This run uses the IHP SG13G2 PDK with a modified .lib file. The gates' delay, capacitance and power values were changed, so the results differ from those of the original IHP SG13G2. The other PDK files (.lef, .gds, wire RC) are unchanged.

`src/rtl/cpu_definitions.sv`:
```
// Shared Y86-64 definitions: instruction codes, memory-stage FSM encoding and
// the access-class decode used by the memory stage.
package cpu_definitions;

    localparam logic [3:0] IRMMOVQ = 4'h4;
    localparam logic [3:0] IMRMOVQ = 4'h5;
    localparam logic [3:0] ICALL   = 4'h8;
    localparam logic [3:0] IRET    = 4'h9;
    localparam logic [3:0] IPUSHQ  = 4'hA;
    localparam logic [3:0] IPOPQ   = 4'hB;

    localparam logic [1:0] ST_IDLE = 2'd0;
    localparam logic [1:0] ST_BEAT = 2'd1;
    localparam logic [1:0] ST_DONE = 2'd2;

    typedef enum logic [1:0] {
        CLS_NONE  = 2'd0,
        CLS_READ  = 2'd1,
        CLS_WRITE = 2'd2
    } mem_class_e;

    function automatic mem_class_e icode_class(input logic [3:0] icode);
        case (icode)
            IRMMOVQ, IPUSHQ, ICALL: return CLS_WRITE;
            IMRMOVQ, IPOPQ, IRET:   return CLS_READ;
            default:                return CLS_NONE;
        endcase
    endfunction

    // Stack pops/returns address through valA; everything else through valE.
    function automatic logic base_is_vale(input logic [3:0] icode);
        return (icode == IRMMOVQ) || (icode == IPUSHQ) ||
               (icode == ICALL)   || (icode == IMRMOVQ);
    endfunction

endpackage

```
`src/rtl/mem_beat_pack.sv`:
```
// Beat counter plus the write-slice and read-assembly shift registers that
// split one DATA_W word into DATA_W/BUS_W little-endian bus beats.
module mem_beat_pack #(
    parameter int DATA_W = 64,
    parameter int BUS_W  = 16,
    parameter int KW     = 2
) (
    input  logic              clk,
    input  logic              rst_n,
    input  logic              load_i,
    input  logic [DATA_W-1:0] wdata_i,
    input  logic              beat_i,
    input  logic [BUS_W-1:0]  rdata_i,
    output logic [KW-1:0]     k_o,
    output logic              last_o,
    output logic [BUS_W-1:0]  wslice_o,
    output logic [DATA_W-1:0] rasm_o
);

    localparam int N = DATA_W / BUS_W;

    logic [KW-1:0]     k_q, k_d;
    logic [DATA_W-1:0] wsh_q, wsh_d;
    logic [DATA_W-1:0] rsh_q, rsh_d;
    logic [DATA_W-1:0] rasm;

    assign last_o   = (k_q == KW'(N - 1));
    assign k_o      = k_q;
    assign wslice_o = wsh_q[BUS_W-1:0];
    assign rasm_o   = rasm;

    // Each read beat enters at the top so beat 0 ends up in the low bits.
    assign rasm = (rsh_q >> BUS_W) | (DATA_W'(rdata_i) << (DATA_W - BUS_W));

    always_comb begin
        k_d   = k_q;
        wsh_d = wsh_q;
        rsh_d = rsh_q;
        if (load_i) begin
            k_d   = '0;
            wsh_d = wdata_i;
            rsh_d = '0;
        end else if (beat_i) begin
            k_d   = last_o ? '0 : k_q + KW'(1);
            wsh_d = wsh_q >> BUS_W;
            rsh_d = rasm;
        end
    end

    always_ff @(posedge clk or negedge rst_n) begin
        if (!rst_n) begin
            k_q <= '0;
        end else begin
            k_q <= k_d;
        end
    end

    always_ff @(posedge clk) begin
        wsh_q <= wsh_d;
        rsh_q <= rsh_d;
    end

endmodule

```
`src/rtl/mem_access_ctrl.sv`:
```
// Y86-64 memory-stage controller: runs one DATA_W access as N bus beats.
// Optional misalignment fault is enabled by defining MEM_ALIGN_CHECK_EN.
module mem_access_ctrl
    import cpu_definitions::*;
#(
    parameter int ADDR_W = 64,
    parameter int DATA_W = 64,
    parameter int BUS_W  = 16
) (
    input  logic              clk,
    input  logic              rst_n,
    input  logic              start,
    input  logic [3:0]        icode,
    input  logic [ADDR_W-1:0] valE,
    input  logic [DATA_W-1:0] valA,
    input  logic [DATA_W-1:0] valP,
    output logic              busy,
    output logic              done,
    output logic [DATA_W-1:0] valM,
    output logic              dmem_error,
    output logic              mem_req,
    output logic              mem_we,
    output logic [ADDR_W-1:0] mem_addr,
    output logic [BUS_W-1:0]  mem_wdata,
    input  logic              mem_ack,
    input  logic [BUS_W-1:0]  mem_rdata
);

    localparam int N  = DATA_W / BUS_W;
    localparam int KW = (N > 1) ? $clog2(N) : 1;

    if ((BUS_W != 8 && BUS_W != 16 && BUS_W != 32 && BUS_W != 64) ||
        (DATA_W % BUS_W) != 0) begin : g_bad_bus
        $error("mem_access_ctrl: BUS_W must be 8/16/32/64 and divide DATA_W");
    end

    logic [1:0]        state_q, state_d;
    logic [ADDR_W-1:0] base_q, base_d;
    logic              wr_q, wr_d;
    logic              rd_q, rd_d;
    logic [DATA_W-1:0] valm_q, valm_d;
    logic              load;
    logic              beat_fire;

    mem_class_e        cls;
    logic [ADDR_W-1:0] start_base;
    logic [DATA_W-1:0] start_wdata;

    logic [KW-1:0]     k;
    logic              last;
    logic [BUS_W-1:0]  wslice;
    logic [DATA_W-1:0] rasm;

    assign cls         = icode_class(icode);
    assign start_base  = base_is_vale(icode) ? valE : valA[ADDR_W-1:0];
    assign start_wdata = (icode == ICALL) ? valP : valA;
    // mem_ack is only honoured while a beat is actually being requested.
    assign beat_fire   = (state_q == ST_BEAT) && mem_ack;

`ifdef MEM_ALIGN_CHECK_EN
    logic err_q, err_d;
    logic misaligned;
    assign misaligned = (start_base & ADDR_W'(DATA_W / 8 - 1)) != '0;
    assign dmem_error = err_q;
`else
    assign dmem_error = 1'b0;
`endif

    always_comb begin
        state_d = state_q;
        base_d  = base_q;
        wr_d    = wr_q;
        rd_d    = rd_q;
        valm_d  = valm_q;
        load    = 1'b0;
`ifdef MEM_ALIGN_CHECK_EN
        err_d   = err_q;
`endif
        case (state_q)
            ST_IDLE: begin
                if (start) begin
                    base_d = start_base;
                    wr_d   = (cls == CLS_WRITE);
                    rd_d   = (cls == CLS_READ);
`ifdef MEM_ALIGN_CHECK_EN
                    err_d  = 1'b0;
`endif
                    if (cls == CLS_NONE) begin
                        state_d = ST_DONE;
                    end
`ifdef MEM_ALIGN_CHECK_EN
                    else if (misaligned) begin
                        state_d = ST_DONE;
                        err_d   = 1'b1;
                    end
`endif
                    else begin
                        state_d = ST_BEAT;
                        load    = 1'b1;
                    end
                end
            end
            ST_BEAT: begin
                if (beat_fire && last) begin
                    state_d = ST_DONE;
                    if (rd_q) valm_d = rasm;
                end
            end
            ST_DONE: state_d = ST_IDLE;
            default: state_d = ST_IDLE;
        endcase
    end

    always_ff @(posedge clk or negedge rst_n) begin
        if (!rst_n) begin
            state_q <= ST_IDLE;
            wr_q    <= 1'b0;
            rd_q    <= 1'b0;
            valm_q  <= '0;
`ifdef MEM_ALIGN_CHECK_EN
            err_q   <= 1'b0;
`endif
        end else begin
            state_q <= state_d;
            wr_q    <= wr_d;
            rd_q    <= rd_d;
            valm_q  <= valm_d;
`ifdef MEM_ALIGN_CHECK_EN
            err_q   <= err_d;
`endif
        end
    end

    always_ff @(posedge clk) begin
        base_q <= base_d;
    end

    mem_beat_pack #(
        .DATA_W (DATA_W),
        .BUS_W  (BUS_W),
        .KW     (KW)
    ) u_beat_pack (
        .clk      (clk),
        .rst_n    (rst_n),
        .load_i   (load),
        .wdata_i  (start_wdata),
        .beat_i   (beat_fire),
        .rdata_i  (mem_rdata),
        .k_o      (k),
        .last_o   (last),
        .wslice_o (wslice),
        .rasm_o   (rasm)
    );

    assign busy      = (state_q != ST_IDLE);
    assign done      = (state_q == ST_DONE);
    assign valM      = valm_q;
    assign mem_req   = (state_q == ST_BEAT);
    assign mem_we    = mem_req && wr_q;
    assign mem_addr  = mem_req ? base_q + ADDR_W'(k) * ADDR_W'(BUS_W / 8) : '0;
    assign mem_wdata = mem_req ? wslice : '0;

endmodule

```
`config.mk`:
```
export PLATFORM = ihp-sg13g2
export DESIGN_NAME = mem_access_ctrl
export DESIGN_NICKNAME = d
export VERILOG_FILES = /design/src/rtl/cpu_definitions.sv /design/src/rtl/mem_beat_pack.sv /design/src/rtl/mem_access_ctrl.sv
export SDC_FILE = /design/constraint.sdc
export NUM_CORES = 1
export LEC_CHECK = 0
export ABC_AREA = 1
export BUFFER_PORTS_ARGS = -buffer_cell sg13g2_buf_2
export CELL_PAD_IN_SITES_DETAIL_PLACEMENT = 0
export CELL_PAD_IN_SITES_GLOBAL_PLACEMENT = 2
export CORE_ASPECT_RATIO = 1.5
export CORE_UTILIZATION = 36
export DETAILED_ROUTE_END_ITERATION = 8
export LIB_FILES = /design/modified/sg13g2_stdcell_typ_1p20V_25C.lib
export MAX_ROUTING_LAYER = Metal4
export PLACE_DENSITY = 0.85
export SLEW_MARGIN = 20
export SYNTH_ARGS = -nofsm -noshare
export SYNTH_HDL_FRONTEND = slang
export SYNTH_SLANG_ARGS = --single-unit
```
`constraint.sdc`:
```
create_clock -name clk -period 4.4 [get_ports clk]
set_clock_uncertainty 0.05 [all_clocks]
set_input_delay 0.88 -clock clk [delete_from_list [all_inputs] [get_ports clk]]
set_output_delay 0.88 -clock clk [all_outputs]
set_load 0.01 [all_outputs]
```
`ihp-sg13g2_excerpts/config.mk`:
```
# Excerpt of ihp-sg13g2/config.mk
# The design's config.mk overrides what is set with ?=.
export DONT_USE_CELLS += \
sg13g2_lgcp_1 \
sg13g2_sighold \
sg13g2_slgcp_1 \
sg13g2_dfrbp_2
export CORE_MARGIN ?= 17.5
export PLACE_DENSITY ?= 0.65
export MIN_ROUTING_LAYER    ?= Metal2
export MAX_ROUTING_LAYER    ?= Metal5
```
`ihp-sg13g2_excerpts/tech.lef`:
```
# Excerpt of ihp-sg13g2/lef/sg13g2_tech.lef
LAYER Metal2
  TYPE ROUTING ;
  DIRECTION VERTICAL ;
  PITCH 0.48 ;
  WIDTH 0.20 ;
END Metal2
LAYER Metal3
  TYPE ROUTING ;
  DIRECTION HORIZONTAL ;
  PITCH 0.42 ;
  WIDTH 0.20 ;
END Metal3
LAYER Metal4
  TYPE ROUTING ;
  DIRECTION VERTICAL ;
  PITCH 0.48 ;
  WIDTH 0.20 ;
END Metal4
LAYER Metal5
  TYPE ROUTING ;
  DIRECTION HORIZONTAL ;
  PITCH 0.42 ;
  WIDTH 0.20 ;
END Metal5
# Excerpt of ihp-sg13g2/lef/sg13g2_stdcell.lef
SITE CoreSite
  CLASS CORE ;
  SIZE 0.48 BY 3.78 ;
END CoreSite
```
`ihp-sg13g2_excerpts/setRC.tcl`:
```
# Excerpt of ihp-sg13g2/setRC.tcl
# Resistance in kohm and capacitance in pF, per um of wire. Final timing uses extracted values instead.
set_layer_rc -layer Metal2 -resistance 2.53519E-03 -capacitance 1.69121E-04
set_layer_rc -layer Metal3 -resistance 1.54329E-03 -capacitance 1.82832E-04
set_layer_rc -layer Metal4 -resistance 6.31424E-04 -capacitance 1.66454E-04
set_layer_rc -layer Metal5 -resistance 6.84051E-04 -capacitance 8.57431E-05
set_wire_rc -signal -resistance 2.07259E-03 -capacitance 1.73072E-04
set_wire_rc -clock -resistance 2.48603E-03 -capacitance 1.44812E-04
```
`ihp-sg13g2_excerpts/modified/cells.lib`:
```
/* Modified .lib (not the original IHP SG13G2 values) */
/* An excerpt, not the whole library; the values are the modified ones that the flow read. It holds,
   for a selection of cell families, the type with the most instances after synthesis of run 1. Some
   cells of the worst setup path after synthesis of run 1 are included. Delay tables are given for
   some arcs of that path, cut to the rows and columns near its slews and loads. Further tables are
   examples, with their first few index points only. Other cells, attributes and tables are omitted.
   */
/* /design/modified/sg13g2_stdcell_typ_1p20V_25C.lib (modified) */
library (sg13g2_stdcell_typ_1p20V_25C) {
  delay_model : table_lookup;
  capacitive_load_unit (1,pf);
  leakage_power_unit : "1pW";
  time_unit : "1ns";
  voltage_unit : "1V";
  input_threshold_pct_fall : 50;
  input_threshold_pct_rise : 50;
  nom_voltage : 1.2;
  output_threshold_pct_fall : 50;
  output_threshold_pct_rise : 50;
  slew_lower_threshold_pct_fall : 20;
  slew_lower_threshold_pct_rise : 20;
  slew_upper_threshold_pct_fall : 80;
  slew_upper_threshold_pct_rise : 80;
  power_lut_template (POWER_7x7ds1) {
    variable_1 : input_transition_time;
    variable_2 : total_output_net_capacitance;
  }
  lu_table_template (TIMING_DELAY_7x7ds1) {
    variable_1 : input_net_transition;
    variable_2 : total_output_net_capacitance;
  }
  power_lut_template (passive_POWER_7x1ds1) {
    variable_1 : input_transition_time;
  }
  cell (sg13g2_a21oi_1) {
    area : 9.072;
    cell_leakage_power : 101.885;
    pin (Y) {
      direction : "output";
      function : "!((A1*A2)+B1)";
      internal_power () {
        related_pin : "B1";
        rise_power (POWER_7x7ds1) {
          index_1 ("0.0186, 0.0966, 0.174");
          index_2 ("0.001, 0.0234, 0.039");
          values ( \
            "0.00324103, 0.00388768, 0.00382803", \
            "0.00315512, 0.00352801, 0.00359743", \
            "0.00337768, 0.00341738, 0.00350338" \
          );
        }
      }
    }
    pin (A1) {
      direction : "input";
      capacitance : 0.00385782;
    }
    pin (A2) {
      direction : "input";
      capacitance : 0.00390335;
    }
    pin (B1) {
      direction : "input";
      capacitance : 0.00368421;
    }
  }
  cell (sg13g2_a21oi_2) {
    area : 14.5152;
    pin (Y) {
      direction : "output";
      function : "!((A1*A2)+B1)";
      timing () {
        related_pin : "A1";
        timing_sense : negative_unate;
        timing_type : combinational;
        cell_fall (TIMING_DELAY_7x7ds1) {
          index_1 ("0.0186, 0.0966, 0.174");
          index_2 ("0.001, 0.0468, 0.078");
          values ( \
            "0.0285147, 0.105567, 0.156282", \
            "0.0503419, 0.138771, 0.18985", \
            "0.0637256, 0.167866, 0.221887" \
          );
        }
      }
    }
    pin (A1) {
      direction : "input";
      capacitance : 0.00744069;
    }
    pin (A2) {
      direction : "input";
      capacitance : 0.00778276;
    }
    pin (B1) {
      direction : "input";
      capacitance : 0.00721934;
    }
  }
  cell (sg13g2_and3_1) {
    area : 12.7008;
    cell_leakage_power : 140.796;
    pin (X) {
      direction : "output";
      function : "(A*B*C)";
      timing () {
        related_pin : "A";
        timing_sense : positive_unate;
        timing_type : combinational;
        cell_rise (TIMING_DELAY_7x7ds1) {
          index_1 ("0.0186, 0.0966, 0.174");
          index_2 ("0.001, 0.0234");
          values ( \
            "0.0872034, 0.160543", \
            "0.118049, 0.191883", \
            "0.140504, 0.215827" \
          );
        }
      }
    }
    pin (A) {
      direction : "input";
      capacitance : 0.00245965;
    }
    pin (B) {
      direction : "input";
      capacitance : 0.00243898;
    }
    pin (C) {
      direction : "input";
      capacitance : 0.00244681;
    }
  }
  cell (sg13g2_buf_1) {
    area : 7.2576;
    cell_leakage_power : 87.1504;
    pin (X) {
      direction : "output";
      function : "A";
      timing () {
        related_pin : "A";
        timing_sense : positive_unate;
        timing_type : combinational;
        cell_rise (TIMING_DELAY_7x7ds1) {
          index_1 ("0.0186, 0.0966, 0.174");
          index_2 ("0.001, 0.0234, 0.039");
          values ( \
            "0.0342936, 0.0795673, 0.109635", \
            "0.0572523, 0.102967, 0.133084", \
            "0.0716137, 0.117838, 0.147897" \
          );
        }
      }
    }
    pin (A) {
      direction : "input";
      capacitance : 0.00210495;
    }
  }
  cell (sg13g2_dfrbpq_1) {
    area : 48.9888;
    cell_leakage_power : 714.722;
    pin (Q) {
      direction : "output";
      function : "IQ";
      timing () {
        related_pin : "CLK";
        timing_sense : non_unate;
        timing_type : rising_edge;
        cell_rise (TIMING_DELAY_7x7ds1) {
          index_1 ("0.0186, 0.0966, 0.174");
          index_2 ("0.0234, 0.039");
          values ( \
            "0.221556, 0.264872", \
            "0.259702, 0.303134", \
            "0.28525, 0.328671" \
          );
        }
      }
    }
    pin (CLK) {
      direction : "input";
      capacitance : 0.00268659;
      internal_power () {
        rise_power (passive_POWER_7x1ds1) {
          index_1 ("0.0186, 0.0966");
          values ( \
            "0.0174539, 0.0168436" \
          );
        }
      }
    }
    pin (D) {
      direction : "input";
      capacitance : 0.00137703;
    }
    pin (RESET_B) {
      direction : "input";
      capacitance : 0.00493406;
    }
    ff (IQ,IQN) {
      clear : "RESET_B'";
      clocked_on : "CLK";
      next_state : "D";
    }
  }
  cell (sg13g2_inv_1) {
    area : 5.4432;
    cell_leakage_power : 93.8748;
    pin (Y) {
      direction : "output";
      function : "!(A)";
    }
    pin (A) {
      direction : "input";
      capacitance : 0.00367034;
    }
  }
  cell (sg13g2_inv_2) {
    area : 7.2576;
    pin (Y) {
      direction : "output";
      function : "!(A)";
      timing () {
        related_pin : "A";
        timing_sense : negative_unate;
        timing_type : combinational;
        cell_fall (TIMING_DELAY_7x7ds1) {
          index_1 ("0.0186, 0.0966");
          index_2 ("0.001, 0.0468, 0.078");
          values ( \
            "0.0141883, 0.0587669, 0.0870479", \
            "0.0280588, 0.0961442, 0.127133" \
          );
        }
      }
    }
    pin (A) {
      direction : "input";
      capacitance : 0.00726385;
    }
  }
  cell (sg13g2_mux2_1) {
    area : 18.144;
    cell_leakage_power : 229.095;
    pin (X) {
      direction : "output";
      function : "(!S*A0)+(S*A1)";
      timing () {
        related_pin : "A0";
        timing_sense : positive_unate;
        timing_type : combinational;
        cell_rise (TIMING_DELAY_7x7ds1) {
          index_1 ("0.0186, 0.0966, 0.174");
          index_2 ("0.001, 0.0234, 0.039");
          values ( \
            "0.0723191, 0.136964, 0.177597", \
            "0.104828, 0.169777, 0.210499", \
            "0.12695, 0.192716, 0.233569" \
          );
        }
      }
    }
    pin (A0) {
      direction : "input";
      capacitance : 0.00311422;
    }
    pin (A1) {
      direction : "input";
      capacitance : 0.00323076;
    }
    pin (S) {
      direction : "input";
      capacitance : 0.00565635;
    }
  }
  cell (sg13g2_nand2_2) {
    area : 10.8864;
    pin (Y) {
      direction : "output";
      function : "!(A*B)";
      timing () {
        related_pin : "A";
        timing_sense : negative_unate;
        timing_type : combinational;
        cell_fall (TIMING_DELAY_7x7ds1) {
          index_1 ("0.0966, 0.174, 0.3294");
          index_2 ("0.001, 0.0468, 0.078");
          values ( \
            "0.0506108, 0.17668, 0.246679", \
            "0.0628778, 0.214077, 0.288369", \
            "0.0793889, 0.272914, 0.359762" \
          );
        }
      }
    }
    pin (A) {
      direction : "input";
      capacitance : 0.00738094;
    }
    pin (B) {
      direction : "input";
      capacitance : 0.00754133;
    }
  }
  cell (sg13g2_nand2b_1) {
    area : 9.072;
    cell_leakage_power : 124.759;
    pin (Y) {
      direction : "output";
      function : "!(!A_N*B)";
    }
    pin (A_N) {
      direction : "input";
      capacitance : 0.00295968;
    }
    pin (B) {
      direction : "input";
      capacitance : 0.00399349;
    }
  }
  cell (sg13g2_nor2_1) {
    area : 7.2576;
    cell_leakage_power : 135.165;
    pin (Y) {
      direction : "output";
      function : "!(A+B)";
      internal_power () {
        related_pin : "B";
        rise_power (POWER_7x7ds1) {
          index_1 ("0.0186, 0.0966");
          index_2 ("0.001, 0.0234, 0.039");
          values ( \
            "0.00208262, 0.00247215, 0.00247449", \
            "0.00200484, 0.002236, 0.00226911" \
          );
        }
      }
    }
    pin (A) {
      direction : "input";
      capacitance : 0.00316231;
    }
    pin (B) {
      direction : "input";
      capacitance : 0.00303582;
    }
  }
  cell (sg13g2_nor3_2) {
    area : 16.3296;
    pin (Y) {
      direction : "output";
      function : "!(A+B+C)";
      timing () {
        related_pin : "C";
        timing_sense : negative_unate;
        timing_type : combinational;
        cell_rise (TIMING_DELAY_7x7ds1) {
          index_1 ("0.0186, 0.0966");
          index_2 ("0.001, 0.0468, 0.078");
          values ( \
            "0.0324085, 0.177468, 0.273531", \
            "0.0486692, 0.197987, 0.294552" \
          );
        }
      }
    }
    pin (A) {
      direction : "input";
      capacitance : 0.00599008;
    }
    pin (B) {
      direction : "input";
      capacitance : 0.00598187;
    }
    pin (C) {
      direction : "input";
      capacitance : 0.00579472;
    }
  }
  cell (sg13g2_o21ai_1) {
    area : 9.072;
    cell_leakage_power : 100.046;
    pin (Y) {
      direction : "output";
      function : "!((A1+A2)*B1)";
      timing () {
        related_pin : "A1";
        timing_sense : negative_unate;
        timing_type : combinational;
        cell_rise (TIMING_DELAY_7x7ds1) {
          index_1 ("0.0186, 0.0966");
          index_2 ("0.001, 0.0234, 0.039");
          values ( \
            "0.0661731, 0.221391, 0.327674", \
            "0.0943948, 0.253472, 0.360035" \
          );
        }
      }
    }
    pin (A1) {
      direction : "input";
      capacitance : 0.0030344;
    }
    pin (A2) {
      direction : "input";
      capacitance : 0.00300654;
    }
    pin (B1) {
      direction : "input";
      capacitance : 0.00288867;
    }
  }
  cell (sg13g2_tiehi) {
    area : 7.2576;
    cell_leakage_power : 88.8411;
    pin (L_HI) {
      direction : "output";
      function : "1";
    }
  }
}
```
The following results are with the modified .lib, not the original.
# Use of the excerpt's cells after synthesis of run 1
# synth_cell_usage
lib_cell	n	area_um2
nor2_1	338	2453.1
inv_1	263	1431.6
dfrbpq_1	246	12051.2
a21oi_1	213	1932.3
buf_1	97	704.0
o21ai_1	33	299.4
mux2_1	31	562.5
nand2b_1	17	154.2
nand2_2	5	54.4
nor3_2	4	65.3
inv_2	3	21.8
a21oi_2	1	14.5
and3_1	1	12.7
tiehi	1	7.3
other types (14)	385	3779.3
total	1638	23543.5

# Slew, load and delay along the worst setup path after synthesis of run 1
# OpenSTA, ideal clock, no wires.
# synth_path_start
kind	register to output
launch_clk_at_ns	0.0000
# synth_path_arcs
lib_cell	pins	edges	input_slew_ns	fanout	load_pF	arc_delay_ns	out_arrival_ns
dfrbpq_1	CLK -> Q	rise -> rise	0.0000	4	0.0248	0.2162	0.2162
inv_4	A -> Y	rise -> fall	0.1085	2	0.0093	0.0338	0.2500
nor2_2	A -> Y	fall -> rise	0.0229	4	0.0162	0.0603	0.3103
a21oi_2	A1 -> Y	rise -> fall	0.0588	4	0.0138	0.0629	0.3732
nor4_2	D -> Y	fall -> rise	0.0512	4	0.0140	0.1058	0.4790
nand3_1	A -> Y	rise -> fall	0.1251	4	0.0151	0.1794	0.6584
nor4_2	D -> Y	fall -> rise	0.1629	3	0.0138	0.1272	0.7856
nand2_2	A -> Y	rise -> fall	0.1323	4	0.0151	0.0986	0.8842
nor4_2	D -> Y	fall -> rise	0.0772	5	0.0213	0.1428	1.0270
nand2_2	A -> Y	rise -> fall	0.1686	5	0.0201	0.1243	1.1514
nor2_2	B -> Y	fall -> rise	0.0976	3	0.0144	0.0705	1.2219
inv_2	A -> Y	rise -> fall	0.0613	3	0.0115	0.0350	1.2568
nor3_2	C -> Y	fall -> rise	0.0253	2	0.0106	0.0644	1.3213
nand2b_2	B -> Y	rise -> fall	0.0726	4	0.0112	0.0705	1.3918
nor2_1	B -> Y	fall -> rise	0.0568	1	0.0031	0.0418	1.4336
nor2_1	B -> Y	rise -> fall	0.0363	1	0.0056	0.0270	1.4606
nor3_2	C -> Y	fall -> rise	0.0225	1	0.0100	0.0618	1.5223
# synth_path_end
arrival_ns	1.5223
required_ns	3.4700
slack_ns	1.9477

The following results are with the modified .lib, not the original.
==> reports/qor.log, run 1 <==
qor: floorplanning.die-area 84900 sq um
qor: detailed_routing.total_length_of_routed_metal3_wires 28900 um
qor: cells_and_area.num_antenna_cells 0
qor: pwr.power.density 381 nW/um^2
qor: setup_path.crit_path_max_incr_delay 0.24 ns
qor: detailed_routing.initialDrtViolationCount 656
qor: setup_path.crit_slowest_cell sg13g2_dfrbpq_1
qor: pwr.irDropWorstVdd 3.69 mV
qor: pwr.p_int 9110 uW
qor: synthesis.synth_seq_cells 246
qor: worst_hold_path.hold_path_startpoint valM[41]
qor: synthesis.netlist-cell-type-count 28
qor: detailed_routing.metal4_wire_length 1960 um
qor: detailed_routing.routed_vias_inst 5.43
qor: synthesis.syn_avg_cell_area 14.4 sq um
qor: floorplanning.floorplan.die.width 244 um
qor: setup_path.worstPathMaxFanout 5
qor: setup_path.critPathRequiredTime 3.47 ns
qor: floorplanning.ios 365
qor: detailed_routing.drt.antenna.violating_nets 0
qor: synthesis.synth_top_area_share 51.2%
qor: place.post-dp-hpwl 57600 um
qor: setup_path.crit_path_cell_trace inv_4 > nor2_2 > a21oi_2 > nor4_2 > nand3_1 > nor4_2 > nand2_2 > nor4_2 > nand2_2 > nor2_2 > inv_2 > nor3_2 > nand2b_2 > nor2_1 > nor2_1 > nor3_2 > buf_2
qor: setup_path.path_common_cell sg13g2_nor4_2
qor: sta.period_share 71.5%
qor: pwr.gate_power_share 20.3%
qor: job.maxCapViolCount 0
qor: sta.rsz0062_at_grt no
qor: outcome.run_status finished clean
qor: synthesis.ys_seq_area_share 51.2%
qor: floorplanning.initial_utilization 36.5%
qor: sta.finalSetupViolCount 0
qor: detailed_routing.via_count 12300
qor: setup_path.worst_r2r_startpoint state_q[0]
qor: setup_path.crit_path_dat 2.22 ns
qor: sta.hold_violations 0
qor: detailed_routing.routed_wire_length_per_instance 29.6 um
qor: cells_and_area.flow.area_growth_from_synthesis 28.8%
qor: sta.report.final.slew_viol_count 0
qor: clock_network.post_cts_resize_count 0
qor: place.placement.setup.worst_slack 1.42 ns
qor: floorplanning.core-area 64600 sq um
qor: clock_network.cts_setup_buffers 0
qor: sta.layout_setup_ws 1.25 ns
qor: clock_network.clock_tree.htree_level_count 3
qor: clock_network.clock_latency 0.17 ns
qor: clock_network.numClockSinks 246
qor: sta.final.setup.tns 0 ns
qor: global_routing.grt_overflow_total 0
qor: clock_network.cts-root-buf sg13g2_buf_16
qor: place.gp_routability_congestion 0.726
qor: setup_path.crit_type reg2out
qor: setup_path.worst-path-buf-inv 3
qor: setup_path.startpoint_types flip-flop
qor: pwr.p_leak 3.34 uW
qor: sta.timing.slew.headroom 85.8%
qor: pwr.power.switching_fraction 21.2%
qor: setup_path.timing.critical_path.to mem_addr[60]
qor: place.port_buffers 363
qor: pwr.pwr-share-seq 61.5%
qor: cells_and_area.nFillCells 4010
qor: global_routing.global_route_wire_length_before_repair 95900 um
qor: sta.finalWorstPathRequiredPeriod 3.15 ns
qor: detailed_routing.drt-metal2-wl 36200 um
qor: setup_path.timing.critical_path.from u_beat_pack.k_o[0]
qor: sta.timing_worst_slew_pin_value 0.356 ns
qor: floorplanning.floorplan.tapcells 0
qor: clock_network.cts_buffers 40
qor: global_routing.global_route.usage.total 13.9%
qor: setup_path.r2r.worst_path.cells 10
qor: clock_network.tritoncts_clock_tree done
qor: setup_path.timing.critical_path.depth 17
qor: synthesis.synth.top_cells.by_area sg13g2_dfrbpq_1, sg13g2_nor2_1, sg13g2_a21oi_1, sg13g2_inv_1, sg13g2_nor3_1
qor: global_routing.grt_start_max_net_pins 9
qor: setup_path.crit_path_end_kind output port
qor: floorplanning.row_count 82
qor: synthesis.yosysTopAreaCell sg13g2_dfrbpq_1
qor: cells_and_area.fin_nets 2482
qor: global_routing.via_count_of_the_first_global_routing_pass 12800
qor: detailed_routing.drt-total-wl 67100 um
qor: cells_and_area.layout_cell_share_with_drive_strength_beyond_1 19.1%
qor: clock_network.clk_path_buf_depth 3
qor: clock_network.clk_pin_slew_worst_paths 0.02 ns
qor: sta.f_max 0.318 GHz
qor: pwr.netSwitchingPower 2460 uW
qor: global_routing.antenna_found_initial 0
qor: setup_path.worst_path_dominant_cell_family simple AND/OR/NAND/NOR gates
qor: pwr.power.share.clock 18.2%
qor: setup_path.reg2reg_to valM[53]
qor: sta.max_fanout_violation_count 0
qor: floorplanning.die_y 348 um
qor: synthesis.synthesized_instance_count 1638
qor: clock_network.post_cts_hold_buffer_count 0
qor: synthesis.synth-warning-count 1
qor: sta.hold_slack 0.223 ns
qor: detailed_routing.detail_route.first_pass.iterations 4
qor: setup_path.r2r_slack 2.58 ns
qor: detailed_routing.drcViolationCount 0
qor: worst_hold_path.hold_path_class reg2reg
qor: synthesis.synth.cell_area 23500 sq um
==> stage by stage <==
step | util [%] | power [uW] | instance area [sq um] | instances
floorplan | - | 8420 | 24800 | 1813
global placement | 44.1 | 9470 | 28500 | 2224
detailed placement | 44.1 | 9510 | 28500 | 2224
CTS | 47.0 | 11600 | 30300 | 2266
global route | 47.0 | 12000 | 30300 | 2266
finish | 47.0 | 11600 | 30300 | 2266
==> area by class of cell <==
type                       count  area (sq um)  share of cell area [%]
clock buffer                  41          1860                    6.13
timing repair buffer         508          4350                    14.3
sequential                   246         12100                    39.7
inverter                     267          1460                    4.83
multi-input combinational   1026          9310                    30.7
tie                          177          1280                    4.24
clock inverter                 1          7.26                  0.0239
==> layer usage <==
metal / vias to the layer above / part of all wire [%] / global-route usage [%]
Metal5: - / 0 / -
Metal4: 0 / 2.9 / 0.455
Metal3: 206 / 43 / 15.6
Metal2: 5536 / 54 / 25.4
Metal1: 6573 / - / -
==> registers in the layout, indices dropped and copies added, names as in the netlist <==
name / cells
base_q: 64
rd_q: 1
state_q: 2
u_beat_pack.k_o: 2
u_beat_pack.rsh_q: 48
u_beat_pack.wsh_q: 64
valM: 64
wr_q: 1
==> worst register-to-register path: stages (launching register included) <==
cell and delay [ns]:
sg13g2_dfrbpq_1 0.19, sg13g2_inv_1 0.03, sg13g2_nor2_1 0.20, sg13g2_nand2_1 0.24
sg13g2_nor2_1 0.14, sg13g2_inv_1 0.06, sg13g2_nor2b_1 0.18, sg13g2_buf_1 0.16
sg13g2_buf_1 0.12, sg13g2_buf_1 0.14, sg13g2_mux2_1 0.17
==> placed cells by master, fill, tap and decap left out <==
master / synthesis / routed
sg13g2_buf_2: 0 / 363
sg13g2_nor2_1: 338 / 338
sg13g2_inv_1: 263 / 263
sg13g2_dfrbpq_1: 246 / 246
sg13g2_a21oi_1: 213 / 213
sg13g2_tiehi: 1 / 176
sg13g2_nor3_1: 156 / 156
sg13g2_buf_1: 97 / 145
sg13g2_nor2b_1: 105 / 105
sg13g2_a22oi_1: 51 / 51
sg13g2_buf_16: 0 / 41
sg13g2_o21ai_1: 33 / 33
sg13g2_mux2_1: 31 / 31
sg13g2_a221oi_1: 19 / 19
sg13g2_nand2_1: 17 / 17
sg13g2_nand2b_1: 17 / 17
sg13g2_nand3_1: 12 / 12
sg13g2_nor4_2: 7 / 7
sg13g2_nor4_1: 6 / 6
sg13g2_nand2_2: 5 / 5
sg13g2_inv_2: 3 / 4
sg13g2_nor2_2: 4 / 4
sg13g2_nor3_2: 4 / 4
sg13g2_nand4_1: 3 / 3
sg13g2_nand2b_2: 2 / 2
sg13g2_inv_4: 1 / 1
sg13g2_a21oi_2: 1 / 1
sg13g2_and2_1: 1 / 1
sg13g2_and3_1: 1 / 1
sg13g2_tielo: 1 / 1
==> how the worst min path moves through the flow <==
stage                            to  slack (ns)  depth (start not counted)
after floorplan           base_q[0]        0.21                          2
after global placement     valM[63]        0.22                          2
after detailed placement   valM[32]        0.22                          2
after CTS                  valM[41]        0.22                          2
after global routing       valM[41]        0.23                          2
final                      valM[41]        0.22                          2
==> cells by family after synthesis <==
logic type | synth area share, %
buf+inv | 9.21
mux | 2.39
flops | 51.2
simple gates | 24.1
other cells | 0.0617
compound gates | 13.1
==> power groups by stage <==
stage | registers (uW) | logic (uW) | clock network, uW
after global routing | 7180 | 2630 | 2210
after CTS | 7120 | 2380 | 2120
final | 7110 | 2350 | 2100
after floorplan | 7010 | 1410 | 0
after global placement | 7130 | 2350 | 0
after detailed placement | 7140 | 2370 | 0
==> cell usage after synthesis, drive strengths merged <==
cell,instances
a21oi,214
a221oi,19
a22oi,51
and2,1
and3,1
buf,97
dfrbpq,246
inv,267
mux2,31
nand2,22
nand2b,19
nand3,12
nand4,3
nor2,342
nor2b,105
nor3,160
nor4,13
o21ai,33
tiehi,1
tielo,1
(Power assumes the default switching activity.)
==> inputs of run 2 (changes only) <==
Settings changed: ABC_AREA 1 to 0, PLACE_DENSITY 0.85 to 0.8.
Clock period 4.4 ns to 3.1 ns, I/O delays scaled along.
The following results are with the modified .lib, not the original.
==> run 2 against run 1 <==
Die area increased by 1.8%; sequential power is 42% higher; first-iteration DRC count shrank 27%; cell area up 0.72%; final cell count is 15% lower; non-clock buffer count fell by 3; synthesized area up 2.0%; critical path depth shrank 9; routed wire length is 6.2% lower; count of clock-buffer cells in the layout stayed put; synthesized cell count down 19%; register-to-register slack worse by 1.5 ns; critical endpoint unchanged.
==> reports/qor.log, run 2 <==
qor: cells_and_area.flow.area_growth_from_synthesis 27.1% [was 28.8%]
qor: setup_path.crit_path_max_incr_delay 0.40 ns [was 0.24 ns]
qor: pwr.netSwitchingPower 3090 uW [was 2460 uW]
qor: sta.hold_slack 0.240 ns [was 0.223 ns]
qor: clock_network.cts-root-buf sg13g2_buf_16 [unchanged]
qor: synthesis.main_combinational_cell_family_by_area_after_synthesis multiplexers [was simple AND/OR/NAND/NOR gates]
qor: cells_and_area.layout.cells.non_filler 1924 [was 2266]
qor: sta.period_share 83.6%
qor: job.maxCapViolCount 0 [unchanged]
qor: detailed_routing.via_count 11000 [was 12300]
qor: pwr.power.density 521 nW/um^2 [was 381 nW/um^2]
qor: pwr.irDropWorstVdd 6.11 mV [was 3.69 mV]
qor: setup_path.crit_path_end_kind output port [unchanged]
qor: cells_and_area.num_antenna_cells 0 [unchanged]
qor: synthesis.synth_seq_cells 246 [unchanged]
qor: synthesis.synthesized_instance_count 1324 [was 1638]
qor: sta.finalSetupViolCount 0 [unchanged]
qor: pwr.pwr-share-seq 63.4% [was 61.5%]
qor: worst_hold_path.hold_path_class reg2reg [unchanged]
qor: sta.final.setup.tns 0 ns [unchanged]
qor: synthesis.yosysTopAreaCell sg13g2_dfrbpq_1 [unchanged]
qor: detailed_routing.routed_vias_inst 5.70 [was 5.43]
qor: setup_path.crit_path_dat 1.92 ns [was 2.22 ns]
qor: clock_network.post_cts_hold_buffer_count 0 [unchanged]
qor: place.post-dp-hpwl 53000 um [was 57600 um]
qor: sta.report.final.slew_viol_count 0 [unchanged]
qor: detailed_routing.drcViolationCount 0 [unchanged]
qor: synthesis.netlist-cell-type-count 30 [was 28]
qor: setup_path.crit_path_cell_trace nand4_1 > nor4_2 > nand4_1 > buf_1 > buf_1 > nor4_1 > mux2_1 > buf_2 [was inv_4 > nor2_2 > a21oi_2 > nor4_2 > nand3_1 > nor4_2 > nand2_2 > nor4_2 > nand2_2 > nor2_2 > inv_2 > nor3_2 > nand2b_2 > nor2_1 > nor2_1 > nor3_2 > buf_2]
qor: setup_path.critPathRequiredTime 2.43 ns [was 3.47 ns]
qor: pwr.gate_power_share 17.8% [was 20.3%]
qor: setup_path.worst_path_dominant_cell_family simple AND/OR/NAND/NOR gates [unchanged]
qor: sta.finalWorstPathRequiredPeriod 2.59 ns
qor: synthesis.synth_top_area_share 50.2% [was 51.2%]
qor: pwr.p_int 12800 uW [was 9110 uW]
qor: setup_path.worstPathMaxFanout 8 [was 5]
qor: clock_network.clk_pin_slew_worst_paths 0.02 ns [about the same]
qor: pwr.power.switching_fraction 19.4% [was 21.2%]
qor: sta.timing_worst_slew_pin_value 0.775 ns [was 0.356 ns]
qor: global_routing.grt_overflow_total 0 [unchanged]
qor: setup_path.worst-path-buf-inv 3 [unchanged]
qor: place.gp_routability_congestion 0.767 [was 0.726]
qor: clock_network.post_cts_resize_count 0 [unchanged]
qor: synthesis.ys_dominant_reg_cell sg13g2_dfrbpq_1 [unchanged]
qor: pwr.p_leak 3.43 uW [was 3.34 uW]
qor: global_routing.antenna_found_initial 0 [unchanged]
qor: detailed_routing.drt-total-wl 63000 um [was 67100 um]
qor: synthesis.ys_top_cells_by_count sg13g2_mux2_1, sg13g2_dfrbpq_1, sg13g2_nand2_1, sg13g2_a21oi_1, sg13g2_buf_1 [was sg13g2_nor2_1, sg13g2_inv_1, sg13g2_dfrbpq_1, sg13g2_a21oi_1, sg13g2_nor3_1]
qor: clock_network.tritoncts_clock_tree done [unchanged]
qor: sta.hold_violations 0 [unchanged]
qor: setup_path.startpoint_types flip-flop [unchanged]
qor: cells_and_area.layout.cells.most_common_list sg13g2_buf_2, sg13g2_mux2_1, sg13g2_dfrbpq_1 [was sg13g2_buf_2, sg13g2_nor2_1, sg13g2_inv_1]
qor: pwr.power.share.clock 18.9% [was 18.2%]
qor: floorplanning.floorplan.die.width 246 um [was 244 um]
qor: synthesis.synth_simple_gate_area_share 15.6% [was 24.1%]
qor: global_routing.global_route.usage.total 13.1% [was 13.9%]
qor: place.dp.cells 1882 [was 2224]
qor: cells_and_area.layout_cell_share_with_drive_strength_beyond_1 21.8% [was 19.1%]
qor: setup_path.crit_slowest_cell sg13g2_nor4_2 [was sg13g2_dfrbpq_1]
qor: synthesis.synth_most_common_cell sg13g2_mux2_1 [was sg13g2_nor2_1]
qor: floorplanning.row_count 83 [was 82]
qor: clock_network.clock_tree.htree_level_count 3 [unchanged]
qor: cells_and_area.mostFrequentLayoutCell sg13g2_buf_2 [unchanged]
qor: synthesis.syn_avg_cell_area 18.1 sq um [was 14.4 sq um]
qor: global_routing.grt_start_max_net_pins 9 [unchanged]
qor: floorplanning.core-area 66000 sq um [was 64600 sq um]
qor: sta.timing.slew.headroom 69.1% [was 85.8%]
qor: synthesis.synth_compound_gate_area_share 8.18% [was 13.1%]
qor: sta.max_fanout_violation_count 0 [unchanged]
qor: floorplanning.floorplan.tapcells 0 [unchanged]
qor: synthesis.synth.top_cells.by_area sg13g2_dfrbpq_1, sg13g2_mux2_1, sg13g2_nand2_1, sg13g2_a21oi_1, sg13g2_buf_1 [was sg13g2_dfrbpq_1, sg13g2_nor2_1, sg13g2_a21oi_1, sg13g2_inv_1, sg13g2_nor3_1]
qor: synthesis.synth.cell_area 24000 sq um [was 23500 sq um]
qor: floorplanning.die-area 86400 sq um [was 84900 sq um]
qor: sta.f_max 0.386 GHz
qor: global_routing.global_route_wire_length_before_repair 89800 um [was 95900 um]
qor: place.port_buffers 363 [unchanged]
qor: cells_and_area.finish.instance_area 30500 sq um [was 30300 sq um]
qor: synthesis.synth-warning-count 1 [unchanged]
qor: synthesis.synthXorXnorAreaFrac 1.21% [was 0%]
qor: clock_network.clk_path_buf_depth 3 [unchanged]
qor: pwr.fin_total_pwr 15900 uW [was 11600 uW]
qor: clock_network.clock_latency 0.17 ns [about the same]
qor: synthesis.synth_mux_area_share 20.5% [was 2.39%]
qor: synthesis.ys_seq_area_share 50.2% [was 51.2%]
qor: clock_network.numClockSinks 246 [unchanged]
qor: global_routing.via_count_of_the_first_global_routing_pass 11500 [was 12800]
qor: floorplanning.die_y 351 um [was 348 um]
qor: floorplanning.ios 365 [unchanged]
qor: clock_network.cts_buffers 40 [unchanged]
qor: detailed_routing.initialDrtViolationCount 480 [was 656]
qor: cells_and_area.fin_nets 2140 [was 2482]
qor: detailed_routing.routed_wire_length_per_instance 32.7 um [was 29.6 um]
qor: floorplanning.initial_utilization 36.4% [was 36.5%]
qor: sta.rsz0062_at_grt no [unchanged]
qor: setup_path.crit_type reg2out [unchanged]
qor: detailed_routing.detail_route.first_pass.iterations 5 [was 4]
qor: clock_network.cts_setup_buffers 0 [unchanged]
qor: outcome.run_status finished clean [unchanged]
qor: place.dpl_cell_area 28700 sq um [was 28500 sq um]
qor: detailed_routing.drt.antenna.violating_nets 0 [unchanged]
-- run 2: metal layers --
layer	part of all wire (%)	wire length, um	vias up	track usage, %
Metal4	1.4	910	0	0
Metal5	0	0	-	-
Metal3	47	29900	130	15.6
Metal2	51	32200	5033	22.9
Metal1	-	-	5795	-
-- run 2: cells by family after synthesis --
kind of cell	Yosys count
XOR/XNOR	20
AO/OA/AOI/OAI	213
buffers and inverters	137
AND/OR/NAND/NOR	435
other	2
multiplexers	271
flip-flops	246
-- run 2: through the flow --
stage / utilization, % / setup WS [ns]
finish: 46.3 / 0.508
global route: 46.3 / 0.332
CTS: 46.3 / 0.492
detailed placement: 43.5 / 0.705
global placement: 43.5 / 0.771
floorplan: - / 1.24
-- run 2: area by class of cell --
| type | instances | area [sq um] |
|---|---|---|
| clock inverters | 1 | 7.26 |
| repair buffers | 505 | 4340 |
| inverters | 15 | 81.6 |
| fillers | 4012 | 35400 |
| tie cells | 177 | 1280 |
| multi-input cells | 939 | 10900 |
| flip-flops and latches | 246 | 12100 |
| clock buffers | 41 | 1860 |
-- run 2: power groups by stage --
stage / clock network, uW / registers [uW] / logic, uW
floorplan: 0 / 9770 / 2020
global placement: 0 / 10100 / 2830
detailed placement: 0 / 10100 / 2850
CTS: 3040 / 10100 / 2860
global route: 3150 / 10200 / 3110
finish: 3000 / 10100 / 2820
-- run 2: worst paths after layout --
kind                                       start                     to  slack (ns)  cells after the start
max                                   base_q[29]           mem_addr[60]        0.51                      8
min in group asynchronous                  rst_n               valM[32]        0.59                      1
min reg2reg                u_beat_pack.rsh_q[29]  u_beat_pack.rsh_q[29]        0.24                      2
max reg2reg                           state_q[1]               valM[54]        1.07                      8
max in group asynchronous                  rst_n               valM[23]        1.89                      4
min                        u_beat_pack.rsh_q[29]  u_beat_pack.rsh_q[29]        0.24                      2
-- run 2: worst min-delay path: stages, from the launching register on --
cell,delay [ns]
sg13g2_dfrbpq_1,0.17
sg13g2_nand2_1,0.04
sg13g2_a21oi_1,0.04
